===== src/rtl/and_arr_pkg.sv =====
// Shared definitions for the logic-built multiplexer blocks: width limits and
// a one-hot test reused by every mux that checks its select vector.
package and_arr_pkg;

    localparam int AND_ARR_WIDTH_DEF = 2;
    localparam int AND_ARR_WIDTH_MAX = 64;

    // True when exactly one of the low w bits of v is set; bits at and above w are ignored.
    function automatic logic is_onehot(logic [AND_ARR_WIDTH_MAX-1:0] v, int w);
        int cnt;
        cnt = 0;
        for (int i = 0; i < AND_ARR_WIDTH_MAX; i++) begin
            if (i < w) cnt += int'(v[i]);
        end
        return (cnt == 1);
    endfunction

endpackage


===== src/rtl/and_arr_lane.sv =====
// One gating lane: y captures a & b whenever en is high, and is cleared by
// the synchronous reset.
module and_arr_lane (
    input  logic clk,
    input  logic rst,
    input  logic en,
    input  logic a,
    input  logic b,
    output logic y
);

    // NOTE: state flops take non-blocking assignments; reset is synchronous and wins over en.
    always_ff @(posedge clk) begin
        if (rst)     y <= 1'b0;
        else if (en) y <= a & b;
    end

endmodule


===== src/rtl/and_arr_param.sv =====
// Parameterised registered AND array: per-lane gating plus the mux OR-reduction,
// a one-hot select checker and the valid pipeline flop. All outputs come from flops.
module and_arr_param
    import and_arr_pkg::*;
#(
    parameter int WIDTH_I = AND_ARR_WIDTH_DEF
) (
    input  logic               clk,
    input  logic               rst,
    input  logic [WIDTH_I-1:0] in,
    input  logic [WIDTH_I-1:0] x,
    input  logic               in_valid,
    output logic [WIDTH_I-1:0] out,
    output logic               out_valid,
    output logic               mux_o,
    output logic               sel_err
);

    if (WIDTH_I < 1 || WIDTH_I > AND_ARR_WIDTH_MAX) begin : g_bad_width
        $fatal(1, "and_arr_param: WIDTH_I out of range 1..64");
    end

    for (genvar i = 0; i < WIDTH_I; i++) begin : g_lane
        and_arr_lane u_lane (
            .clk (clk),
            .rst (rst),
            .en  (in_valid),
            .a   (in[i]),
            .b   (x[i]),
            .y   (out[i])
        );
    end

    logic [WIDTH_I-1:0]           gated;
    logic [AND_ARR_WIDTH_MAX-1:0] x_ext;

    assign gated = in & x;
    assign x_ext = AND_ARR_WIDTH_MAX'(x);

    always_ff @(posedge clk) begin
        if (rst) begin
            out_valid <= 1'b0;
            mux_o     <= 1'b0;
            sel_err   <= 1'b0;
        end else begin
            out_valid <= in_valid;
            if (in_valid) begin
                mux_o   <= |gated;
                sel_err <= ~is_onehot(x_ext, WIDTH_I);
            end
        end
    end

endmodule


===== config.mk =====
export PLATFORM = asap7
export DESIGN_NAME = and_arr_param
export DESIGN_NICKNAME = d
export VERILOG_FILES = /design/src/rtl/and_arr_pkg.sv /design/src/rtl/and_arr_lane.sv /design/src/rtl/and_arr_param.sv
export SDC_FILE = /design/constraint.sdc
export NUM_CORES = 1
export LEC_CHECK = 0
export ABC_AREA = 0
export BUFFER_PORTS_ARGS = -buffer_cell BUFx3_ASAP7_75t_R
export CAP_MARGIN = 20
export CORE_AREA = 1.5 1.5 5.6 5.8
export CORNER = BC
export CTS_BUF_LIST = BUFx2_ASAP7_75t_R
export DETAILED_ROUTE_END_ITERATION = 10
export DIE_AREA = 0 0 7.1 7.3
export SYNTH_ARGS = -nofsm -noshare
export SYNTH_HDL_FRONTEND = slang
export SYNTH_SLANG_ARGS = --single-unit

===== constraint.sdc =====
# times in ps, capacitances in fF
create_clock -name clk -period 80 [get_ports clk]
set_clock_uncertainty 10 [all_clocks]
set_input_delay 4 -clock clk [delete_from_list [all_inputs] [get_ports clk]]
set_output_delay 4 -clock clk [all_outputs]
set_load 3 [all_outputs]

==> load_flow_metrics.sql, run 1 <==
INSERT INTO impl_metrics (metric_group, metric, value, unit) VALUES
('drt', 'num_vias', '257', ''),
('power', 'proportion_of_power_drawn_by_combinational_gates', '22.6', '%'),
('synthesis', 'yosys_warnings', '1', ''),
('sta', 'max_freq', '9970', 'MHz'),
('drt', 'detail_route.vias_per_cell', '3.43', ''),
('grt', 'grt_first_pass_wirelength', '97', 'um'),
('clocking', 'clockBufferDepth', '2', ''),
('clocking', 'cts_root_buffer', 'BUFx2_ASAP7_75t_R', ''),
('sta', 'tightest_slew', '18.9', 'ps'),
('synthesis', 'post_synth_instance_area', '3.08', 'um^2'),
('worst_setup_path', 'flop2flop_setup_slack', '-13', 'ps'),
('die', 'fp.dieH', '7.30', 'um'),
('final_layout', 'area_growth', '87.7', '%'),
('run_status', 'outcome', 'finished with violations', ''),
('place', 'dpl_cell_area', '4.87', 'um^2'),
('worst_setup_path', 'arrival', '86', 'ps'),
('run_status', 'failed_checks', 'negative setup slack', ''),
('synthesis', 'synth_area_per_cell', '0.128', 'um^2'),
('sta', 'hold_violations', '0', ''),
('drt', 'm3RoutedLength', '21', 'um'),
('power', 'leakagePower', '3.15', 'nW'),
('final_layout', 'fillerInstances', '100', ''),
('worst_setup_path', 'crit_type', 'reg2out', ''),
('final_layout', 'multiInputGateArea', '1.14', 'um^2'),
('final_layout', 'final_cell_mix', 'BUFx3_ASAP7_75t_R (14), BUFx2_ASAP7_75t_R (8), INVx1_ASAP7_75t_R (5), DFFHQNx1_ASAP7_75t_R (5), OA211x2_ASAP7_75t_R (3)', ''),
('clocking', 'clk_latency', '26', 'ps'),
('drt', 'wire_per_inst', '0.787', 'um'),
('power', 'vdd_drop_max', '0.00637', 'V'),
('sta', 'min_period', '100', 'ps'),
('die', 'row_count', '15', ''),
('synthesis', 'synth.distinct_cells', '11', ''),
('sta', 'min_period_over_period', '125', '%'),
('worst_setup_path', 'cp-end-kind', 'primary output', ''),
('clocking', 'tritoncts.num_buffers', '3', ''),
('place', 'place.gp.congestion', '0.464', ''),
('synthesis', 'ys_ff_latch', '5', ''),
('power', 'power_frac_seq', '38.8', '%'),
('sta', 'postLayoutSetupSlackWorst', '-20.3', 'ps'),
('final_layout', 'final_common_cell', 'BUFx3_ASAP7_75t_R', ''),
('hold_path', 'min_delay_path_depth', '3', ''),
('grt', 'overflow', '0', ''),
('hold_path', 'min_delay_worst_endpoint', 'sel_err', ''),
('clocking', 'h-tree-depth', '1', ''),
('die', 'core_region_area', '16.4', 'um^2'),
('final_layout', 'final_core_utilization', '35.2', '%'),
('grt', 'first_global_vias', '287', ''),
('run', 'drv.max_cap_violation_count', '0', ''),
('worst_setup_path', 'r2r_end', 'mux_o', ''),
('hold_path', 'holdCritPathClass', 'in2reg', ''),
('final_layout', 'antenna_cells_inserted', '0', ''),
('die', 'initial_utilization', '18.8', '%'),
('place', 'port_buffers', '11', ''),
('sta', 'timing_max_transition_violations_final', '0', ''),
('clocking', 'tritoncts', 'done', ''),
('worst_setup_path', 'ff2ff_path_depth', '3', ''),
('sta', 'setup_viol', '9', ''),
('place', 'dp_cells', '64', ''),
('drt', 'ant_nets', '0', ''),
('drt', 'route.layer.m2.wl', '22', 'um'),
('power', 'p_clk_share', '38.6', '%'),
('sta', 'fin_hold_ws', '0.173', 'ps'),
('die', 'design.die.area', '51.8', 'um^2'),
('sta', 'rsz0062_at_grt', 'yes', ''),
('drt', 'wl_m4', '8', 'um'),
('power', 'sw_frac_of_total', '23.6', '%'),
('power', 'finalPower', '0.000267', 'W'),
('worst_setup_path', 'reg2reg_from', 'mux_o', ''),
('final_layout', 'final_cells', '75', ''),
('final_layout', 'post_route_cells_drive_above_1_share', '66.7', '%'),
('final_layout', 'finalNetCount', '53', ''),
('worst_setup_path', 'worstPathRequired', '66', 'ps');
==> state kept, by name, summed over array words and instances, names as in the netlist <==
signal           cells
g_lane.u_lane.y      2
mux_o                1
out_valid            1
sel_err              1
==> critical path, cell delays in order (launching register included) <==
cell                  delay, ps
DFFHQNx1_ASAP7_75t_R         38
INVx1_ASAP7_75t_R             7
BUFx3_ASAP7_75t_R            15
==> cells by family after synthesis <==
group / Yosys count / share of synthesized area [%]
AOI/OAI and AO/OA: 7 / 26.1
and+or+nand+nor: 2 / 5.69
xor gates and xnor gates: 1 / 5.21
DFF: 5 / 47.4
buffers and inverters: 9 / 15.6
==> metrics by stage <==
step / setup WS (ps) / TNS, ps
3_5_place_dp: -9.32 / -28.2
2_1_floorplan: -9.97 / -21.8
3_3_place_gp: -9.16 / -26.9
6_report: -20.3 / -133
4_1_cts: -20.8 / -135
5_1_grt: -22.9 / -153
==> area by class of cell <==
type / count / area share [%]
clock buffers: 4 / 5.05
inverters: 7 / 6.06
multi-input cells: 10 / 19.7
repair buffers: 19 / 28.8
well taps: 30 / 15.2
flip-flops and latches: 5 / 25.3
==> timing repair <==
| item | in CTS | in global routing |
|---|---|---|
| hold buffers | 4 | 0 |
| endpoints found under the hold margin | 5 | 0 |
| pin swaps | 1 | 1 |
| endpoints found under the setup margin | 9 | 9 |
| resized for setup | 1 | 0 |
| setup buffers | 3 | 0 |
==> cell usage after synthesis <==
library cell and number:
OA211x2_ASAP7_75t_R 3, AO22x1_ASAP7_75t_R 1, BUFx2_ASAP7_75t_R 2, NOR2x1_ASAP7_75t_R 1, INVx3_ASAP7_75t_R 1, INVx1_ASAP7_75t_R 6, AO221x1_ASAP7_75t_R 1, AO21x1_ASAP7_75t_R 2
XNOR2x2_ASAP7_75t_R 1, DFFHQNx1_ASAP7_75t_R 5, AND2x2_ASAP7_75t_R 1
==> power by group through the flow <==
stage | logic (W) | registers [W] | clock network [W]
3_5_place_dp | 0.0000491 | 0.000106 | 0
6_report | 0.0000604 | 0.000104 | 0.000103
5_1_grt | 0.0000632 | 0.000104 | 0.000108
2_1_floorplan | 0.0000266 | 0.000106 | 0
3_3_place_gp | 0.0000489 | 0.000106 | 0
4_1_cts | 0.0000612 | 0.000104 | 0.000104
==> worst max-delay path by stage <==
stage	from	to	depth (start not counted)
detailed placement	in_valid	mux_o	4
finish	sel_err	sel_err	2
CTS	sel_err	sel_err	2
floorplan	mux_o	mux_o	2
global placement	in_valid	mux_o	4
global route	g_lane[1].u_lane.y	out[1]	2
==> routing by layer <==
layer | track usage [%] | vias to the layer above | part of all wire (%)
M6 | 0 | 0 | 0
M1 | - | 117 | -
M5 | 2.63 | 0 | 12
M3 | 2.71 | 19 | 36
M2 | 2.46 | 114 | 37
M7 | 0 | - | 0
M4 | 0.892 | 7 | 14
Power figures use the tool's default switching activity.
==> inputs of run 2 (changes only) <==
- BUFFER_PORTS_ARGS: -buffer_cell BUFx3_ASAP7_75t_R -> -buffer_cell BUFx2_ASAP7_75t_R
==> run 2 against run 1 <==
Compared with the run above: highest routed layer unchanged; the run still ends with negative setup slack unresolved; sequential power about the same; global-route usage increased by 0.085 points; first-iteration DRC count decreased by 18%.
==> load_flow_metrics.sql, run 2 (synthesis results as in run 1) <==
INSERT INTO impl_metrics (metric_group, metric, value, unit) VALUES
('drt', 'ant_nets', '0', ''),
('die', 'fp.dieH', '7.30', 'um'),
('sta', 'setup_viol', '9', ''),
('sta', 'min_period', '100', 'ps'),
('clocking', 'clockBufferDepth', '2', ''),
('drt', 'highest-signal-layer', 'M5', ''),
('sta', 'rsz0062_at_grt', 'yes', ''),
('sta', 'timing_max_transition_violations_final', '0', ''),
('power', 'leakagePower', '2.97', 'nW'),
('worst_setup_path', 'timing.critical_path.from_type', 'flip-flop', ''),
('final_layout', 'final_cells', '74', ''),
('final_layout', 'regMostFlops', 'g_lane.u_lane.y', ''),
('final_layout', 'fin_area', '5.61', 'um^2'),
('final_layout', 'largest_register_ffs', '2', ''),
('power', 'vdd_drop_max', '0.00672', 'V'),
('die', 'initial_utilization', '18.8', '%'),
('worst_setup_path', 'arrival', '86', 'ps'),
('place', 'place_hpwl', '52.6', 'um'),
('clocking', 'cts_root_buffer', 'BUFx2_ASAP7_75t_R', ''),
('drt', 'route.layer.m2.wl', '23', 'um'),
('drt', 'drt_iter0_markers', '9', ''),
('clocking', 'tritoncts', 'done', ''),
('final_layout', 'post_route_cells_drive_above_1_share', '65.9', '%'),
('place', 'port_buffers', '11', ''),
('place', 'dpl_cell_area', '4.71', 'um^2'),
('clocking', 'cts.clk_slew.worst_paths', '9', 'ps'),
('final_layout', 'fillerInstances', '93', ''),
('grt', 'grt_first_pass_wirelength', '101', 'um'),
('drt', 'postRouteWirelength', '59', 'um'),
('hold_path', 'holdCritPathClass', 'in2reg', ''),
('worst_setup_path', 'cp-end-kind', 'primary output', ''),
('final_layout', 'finalNetCount', '52', ''),
('place', 'placement.setup.worst_slack', '-11.6', 'ps'),
('sta', 'min_period_over_period', '126', '%'),
('worst_setup_path', 'worstPathRequired', '66', 'ps'),
('run_status', 'failed_checks', 'negative setup slack', ''),
('drt', 'drt_pass1_iterations', '2', ''),
('grt', 'overflow', '0', ''),
('drt', 'detail_route.vias_per_cell', '3.53', ''),
('power', 'power-per-cell-area', '47100', 'nW/um^2'),
('clocking', 'h-tree-depth', '1', ''),
('run_status', 'outcome', 'finished with violations', ''),
('sta', 'postLayoutSetupSlackWorst', '-20.5', 'ps'),
('final_layout', 'final_core_utilization', '34.2', '%'),
('drt', 'wl_m4', '8', 'um'),
('final_layout', 'antenna_cells_inserted', '0', ''),
('sta', 'hold_violations', '0', ''),
('drt', 'wire_per_inst', '0.797', 'um'),
('grt', 'grtUsageTotal', '1.78', '%'),
('die', 'total_i_o_pin_count', '12', ''),
('die', 'fp.dieW', '7.10', 'um'),
('die', 'row_count', '15', ''),
('sta', 'fin_hold_ws', '2.07', 'ps'),
('sta', 'tightest_slew', '19.6', 'ps'),
('run', 'drv.max_cap_violation_count', '0', ''),
('final_layout', 'multiInputGateArea', '1.14', 'um^2'),
('clocking', 'tritoncts.num_buffers', '3', ''),
('final_layout', 'area_growth', '82.5', '%'),
('grt', 'grt_start_max_net_pins', '6', ''),
('grt', 'first_global_vias', '268', ''),
('place', 'place.gp.congestion', '0.458', ''),
('final_layout', 'final_common_cell', 'BUFx2_ASAP7_75t_R', ''),
('drt', 'drcViolationCount', '0', ''),
('drt', 'm3RoutedLength', '18', 'um'),
('place', 'dp_cells', '64', ''),
('drt', 'num_vias', '261', ''),
('clocking', 'clock_sink_count', '5', ''),
('die', 'core_region_area', '16.4', 'um^2'),
('worst_setup_path', 'worst-path-max-fanout', '2', ''),
('sta', 'timing.max_slew.rel_slack', '93.9', '%'),
('clocking', 'clk_latency', '26', 'ps'),
('worst_setup_path', 'crit_type', 'reg2out', ''),
('final_layout', 'final_cell_mix', 'BUFx2_ASAP7_75t_R (13), BUFx3_ASAP7_75t_R (8), INVx1_ASAP7_75t_R (5), DFFHQNx1_ASAP7_75t_R (5), OA211x2_ASAP7_75t_R (3)', ''),
('sta', 'max_freq', '9950', 'MHz'),
('final_layout', 'area.sequential', '1.46', 'um^2'),
('die', 'design.die.area', '51.8', 'um^2');
[run 2: cell types whose count changed in the layout (fill, tap and decap cells not counted)]
cell,change
BUFx3_ASAP7_75t_R,-6
BUFx2_ASAP7_75t_R,+5
[run 2: cell type report]
class	count	area share, %
repair buffers	18	26.8
clock buffers	4	5.19
flip-flops and latches	5	26.0
inverters	7	6.23
well taps	30	15.6
multi-input cells	10	20.3
[run 2: power breakdown]
part           switching, W  internal [W]
Clock             0.0000383     0.0000654
Combinational     0.0000228     0.0000342
Sequential       0.00000235      0.000101
[run 2: through the flow]
step / TNS, ps / power (W)
after floorplan: -21.8 / 0.000133
after global placement: -33.6 / 0.000150
after detailed placement: -34.5 / 0.000150
after CTS: -136 / 0.000266
after global routing: -160 / 0.000276
final: -133 / 0.000265
[run 2: worst paths after layout]
path         cells after the start  slack (ps)                from                  to
min reg2reg                      2          42  g_lane[1].u_lane.y  g_lane[1].u_lane.y
max                              2         -20             sel_err             sel_err
max reg2reg                      3         -14               mux_o               mux_o
min                              3           2                x[1]             sel_err
[run 2: critical path, cell delays in order (launching register included)]
cell and delay, ps:
DFFHQNx1_ASAP7_75t_R 38, INVx1_ASAP7_75t_R 7, BUFx3_ASAP7_75t_R 15
[run 2: routing by layer]
metal	vias to the layer above	track usage, %
M7	-	0
M4	6	0.892
M3	20	2.14
M5	0	3.05
M2	120	3.16
M6	0	0
M1	115	-
[run 2: what timing repair did]
item,CTS,global route
hold buffers,2,1
gates cloned,0,0
gates resized for setup,6,0
endpoints found under the setup margin,8,9
pin swaps,1,0
setup buffers,3,0
hold endpoints to repair,3,1
==> inputs of run 3 (changes only) <==
- ABC_AREA: 0 -> 1
- REMOVE_ABC_BUFFERS: not set -> 1
- clock period: 80 -> 110 ps (I/O delays scaled with it)
==> run 3 against run 2 <==
Compared with the run above: die area stayed put; synthesized area increased by 33%; register-to-register slack gained 25 ps; via count rose by 23%; the flow now finishes without violations; non-clock buffer count rose by 7; wire length increased by 29%; critical path depth did not move; sequential power decreased by 28%; utilization grew 6.8 points; clock-buffer cell count is the same; setup slack better by 25 ps.
==> load_flow_metrics.sql, run 3 <==
INSERT INTO impl_metrics (metric_group, metric, value, unit) VALUES
('worst_setup_path', 'cpLargestDelayFamily', 'flip-flops', ''),
('worst_setup_path', 'reg2reg_from', 'mux_o', ''),
('final_layout', 'final_cell_mix', 'BUFx2_ASAP7_75t_R (26), INVx1_ASAP7_75t_R (6), NAND2x1_ASAP7_75t_R (5), AOI21x1_ASAP7_75t_R (5), DFFHQNx1_ASAP7_75t_R (5)', ''),
('synthesis', 'share_of_flip_flops_with_an_asynchronous_set_or_reset', '0', '%'),
('synthesis', 'yosys.area_share.adder', '0', '%'),
('drt', 'm3RoutedLength', '29', 'um'),
('place', 'place.gp.congestion', '0.457', ''),
('synthesis', 'most_frequent_cells_after_synthesis', 'INVx1_ASAP7_75t_R (6), AOI21x1_ASAP7_75t_R (5), DFFHQNx1_ASAP7_75t_R (5), NAND2x1_ASAP7_75t_R (5)', ''),
('sta', 'timing_max_transition_violations_final', '0', ''),
('clocking', 'tritoncts', 'done', ''),
('synthesis', 'yosys.cell_count.top_type', 'INVx1_ASAP7_75t_R', ''),
('worst_setup_path', 'worst-path-max-fanout', '2', ''),
('run', 'drv.max_cap_violation_count', '0', ''),
('worst_setup_path', 'flop2flop_setup_slack', '11', 'ps'),
('synthesis', 'dominantRegCellSynth', 'DFFHQNx1_ASAP7_75t_R', ''),
('synthesis', 'post_synthesis_cell_count', '33', ''),
('final_layout', 'finalNetCount', '66', ''),
('clocking', 'cts.clk_slew.worst_paths', '9', 'ps'),
('power', 'vdd_drop_max', '0.00574', 'V'),
('sta', 'tightest_slew', '28.3', 'ps'),
('drt', 'detail_route.vias_per_cell', '3.65', ''),
('worst_setup_path', 'crit_type', 'reg2out', ''),
('grt', 'grtUsageTotal', '2.45', '%'),
('worst_setup_path', 'ff2ff_path_depth', '4', ''),
('synthesis', 'synth_comb_area_leader', 'simple AND/OR/NAND/NOR gates', ''),
('die', 'design.die.area', '51.8', 'um^2'),
('drt', 'num_vias', '321', ''),
('synthesis', 'synth_top_cells_by_area', 'DFFHQNx1_ASAP7_75t_R (36%), AOI21x1_ASAP7_75t_R (14%), NAND2x1_ASAP7_75t_R (11%), INVx1_ASAP7_75t_R (6.4%), NOR2x1_ASAP7_75t_R (4.3%)', ''),
('grt', 'grt_first_pass_wirelength', '133', 'um'),
('worst_setup_path', 'timing.critical_path.cells', 'INVx1, BUFx3', ''),
('worst_setup_path', 'r2r_end', 'mux_o', ''),
('clocking', 'cts_root_buffer', 'BUFx2_ASAP7_75t_R', ''),
('clocking', 'tritoncts.num_buffers', '3', ''),
('power', 'leakagePower', '3.76', 'nW'),
('synthesis', 'ys_ff_latch', '5', ''),
('hold_path', 'min_delay_worst_endpoint', 'g_lane[0].u_lane.y', ''),
('grt', 'grt_start_max_net_pins', '7', ''),
('sta', 'rsz0062_at_grt', 'no', ''),
('final_layout', 'regMostFlops', 'g_lane.u_lane.y', ''),
('synthesis', 'synth_area_per_cell', '0.124', 'um^2'),
('drt', 'drt_pass1_iterations', '2', ''),
('clocking', 'h-tree-depth', '1', ''),
('hold_path', 'holdCritPathClass', 'in2reg', ''),
('hold_path', 'min_delay_path_depth', '4', ''),
('sta', 'timing.max_slew.rel_slack', '91.2', '%'),
('final_layout', 'final_core_utilization', '41.1', '%'),
('drt', 'ant_nets', '0', ''),
('synthesis', 'post_synth_instance_area', '4.08', 'um^2'),
('die', 'core_region_area', '16.4', 'um^2'),
('run_status', 'outcome', 'complete, no violations', ''),
('synthesis', 'synth_sequential_area_ratio', '35.7', '%'),
('synthesis', 'synth.distinct_cells', '14', ''),
('place', 'place_hpwl', '57.5', 'um'),
('sta', 'max_freq', '9510', 'MHz'),
('worst_setup_path', 'critical_path_buf_inv_count', '2', ''),
('synthesis', 'yosys.area_share.xor_xnor', '0', '%'),
('drt', 'wl_m4', '10', 'um'),
('sta', 'fin_tns_setup', '0', 'ps'),
('place', 'port_buffers', '11', ''),
('die', 'row_count', '15', ''),
('sta', 'min_period_over_period', '95.6', '%'),
('clocking', 'clock_sink_count', '5', ''),
('worst_setup_path', 'arrival', '90', 'ps'),
('synthesis', 'synth.top_cell.area_share', '35.7', '%'),
('synthesis', 'yosys_warnings', '1', ''),
('final_layout', 'largest_register_ffs', '2', ''),
('drt', 'route.layer.m2.wl', '27', 'um'),
('die', 'fp.dieW', '7.10', 'um'),
('clocking', 'clockBufferDepth', '2', ''),
('sta', 'min_period', '105', 'ps'),
('worst_setup_path', 'crit_path_top_delay_cell', 'DFFHQNx1_ASAP7_75t_R', ''),
('worst_setup_path', 'timing.critical_path.from_type', 'flip-flop', ''),
('grt', 'overflow', '0', ''),
('drt', 'postRouteWirelength', '76', 'um'),
('die', 'initial_utilization', '24.9', '%'),
('sta', 'postLayoutSetupSlackWorst', '4.86', 'ps'),
('final_layout', 'post_route_cells_drive_above_1_share', '56.9', '%'),
('drt', 'wire_per_inst', '0.864', 'um'),
('sta', 'hold_violations', '0', ''),
('synthesis', 'complex_gate_fraction_of_the_synthesized_area', '17.1', '%'),
('final_layout', 'area_growth', '65.0', '%'),
('worst_setup_path', 'cp-end-kind', 'primary output', ''),
('synthesis', 'synth_largest_area_cell', 'DFFHQNx1_ASAP7_75t_R', ''),
('grt', 'first_global_vias', '341', ''),
('drt', 'drcViolationCount', '0', ''),
('place', 'placement.setup.worst_slack', '13.4', 'ps'),
('worst_setup_path', 'worstPathRequired', '95', 'ps'),
('worst_setup_path', 'slowest_delay', '40', 'ps'),
('sta', 'setup_viol', '0', ''),
('final_layout', 'antenna_cells_inserted', '0', ''),
('drt', 'drt_iter0_markers', '5', ''),
('die', 'total_i_o_pin_count', '12', ''),
('die', 'fp.dieH', '7.30', 'um'),
('final_layout', 'final_common_cell', 'BUFx2_ASAP7_75t_R', ''),
('synthesis', 'synthSimpleGateAreaFrac', '29.6', '%'),
('power', 'power-per-cell-area', '29600', 'nW/um^2'),
('clocking', 'clk_latency', '26', 'ps'),
('hold_path', 'holdCritStartpoint', 'rst', '');
==> run 3: cell types whose count changed after synthesis, moves of 2 or more <==
cell / change
NAND2x1_ASAP7_75t_R: +5
OA211x2_ASAP7_75t_R: -3
AOI21x1_ASAP7_75t_R: +5
AO21x1_ASAP7_75t_R: -2
==> run 3: layer usage <==
metal | share of wire [%] | up-vias | GRT usage [%]
M7 | 0 | - | 0
M5 | 12 | 0 | 3.73
M4 | 13 | 6 | 1.54
M1 | - | 144 | -
M6 | 0 | 0 | 0
M2 | 36 | 155 | 3.36
M3 | 38 | 16 | 3.91
==> run 3: worst max path at each step <==
stage,start,end,slack [ps],cells past startpoint
6_report,mux_o,mux_o,5,2
2_1_floorplan,sel_err,sel_err,15,3
3_5_place_dp,sel_err,sel_err,13,3
5_1_grt,g_lane[0].u_lane.y,out[0],1,2
3_3_place_gp,sel_err,sel_err,14,3
4_1_cts,mux_o,mux_o,3,2
==> run 3: through the flow <==
stage                     area [um^2]  power [W]  cells  hold WS (ps)
after floorplan                  3.70  0.0000973     29         -9.77
after global placement           5.38   0.000113     70          9.52
after detailed placement         5.38   0.000113     70          9.46
after CTS                        6.71   0.000200     88          4.19
after global routing             6.74   0.000208     88          3.45
final                            6.74   0.000199     88          4.21
==> run 3: layout make-up <==
type,instances,area [um^2]
Multi-Input combinational cell,17,1.91
Clock buffer,4,0.292
Fill cell,94,9.67
Sequential cell,5,1.46
Tap cell,30,0.875
Timing Repair Buffer,25,1.87
Inverter,7,0.335
==> run 3: power breakdown <==
part	internal [W]	total (W)	leakage (nW)	switching (W)
clock network	0.0000476	0.0000768	0.174	0.0000292
registers	0.0000731	0.0000749	0.808	0.00000174
logic	0.0000235	0.0000477	2.77	0.0000242
==> run 3: timing repair <==
action,CTS,global route
setup buffers,1,0
hold buffers,13,0
endpoints found under the hold margin,5,0
gates resized for setup,0,2
setup endpoints to repair,1,2
==> run 3: cells by family (layout without fill, tap and decap cells) <==
family | Yosys count | after routing
buffers and inverters | 11 | 36
AO/OA/AOI/OAI | 6 | 6
AND/OR/NAND/NOR | 11 | 11
flip-flops | 5 | 5
==> run 3: worst register-to-register path: stages, from the launching register on <==
cell and delay, ps:
DFFHQNx1_ASAP7_75t_R 39, NOR2x1_ASAP7_75t_R 11, AOI21x1_ASAP7_75t_R 8, AOI21x1_ASAP7_75t_R 9, BUFx2_ASAP7_75t_R 14
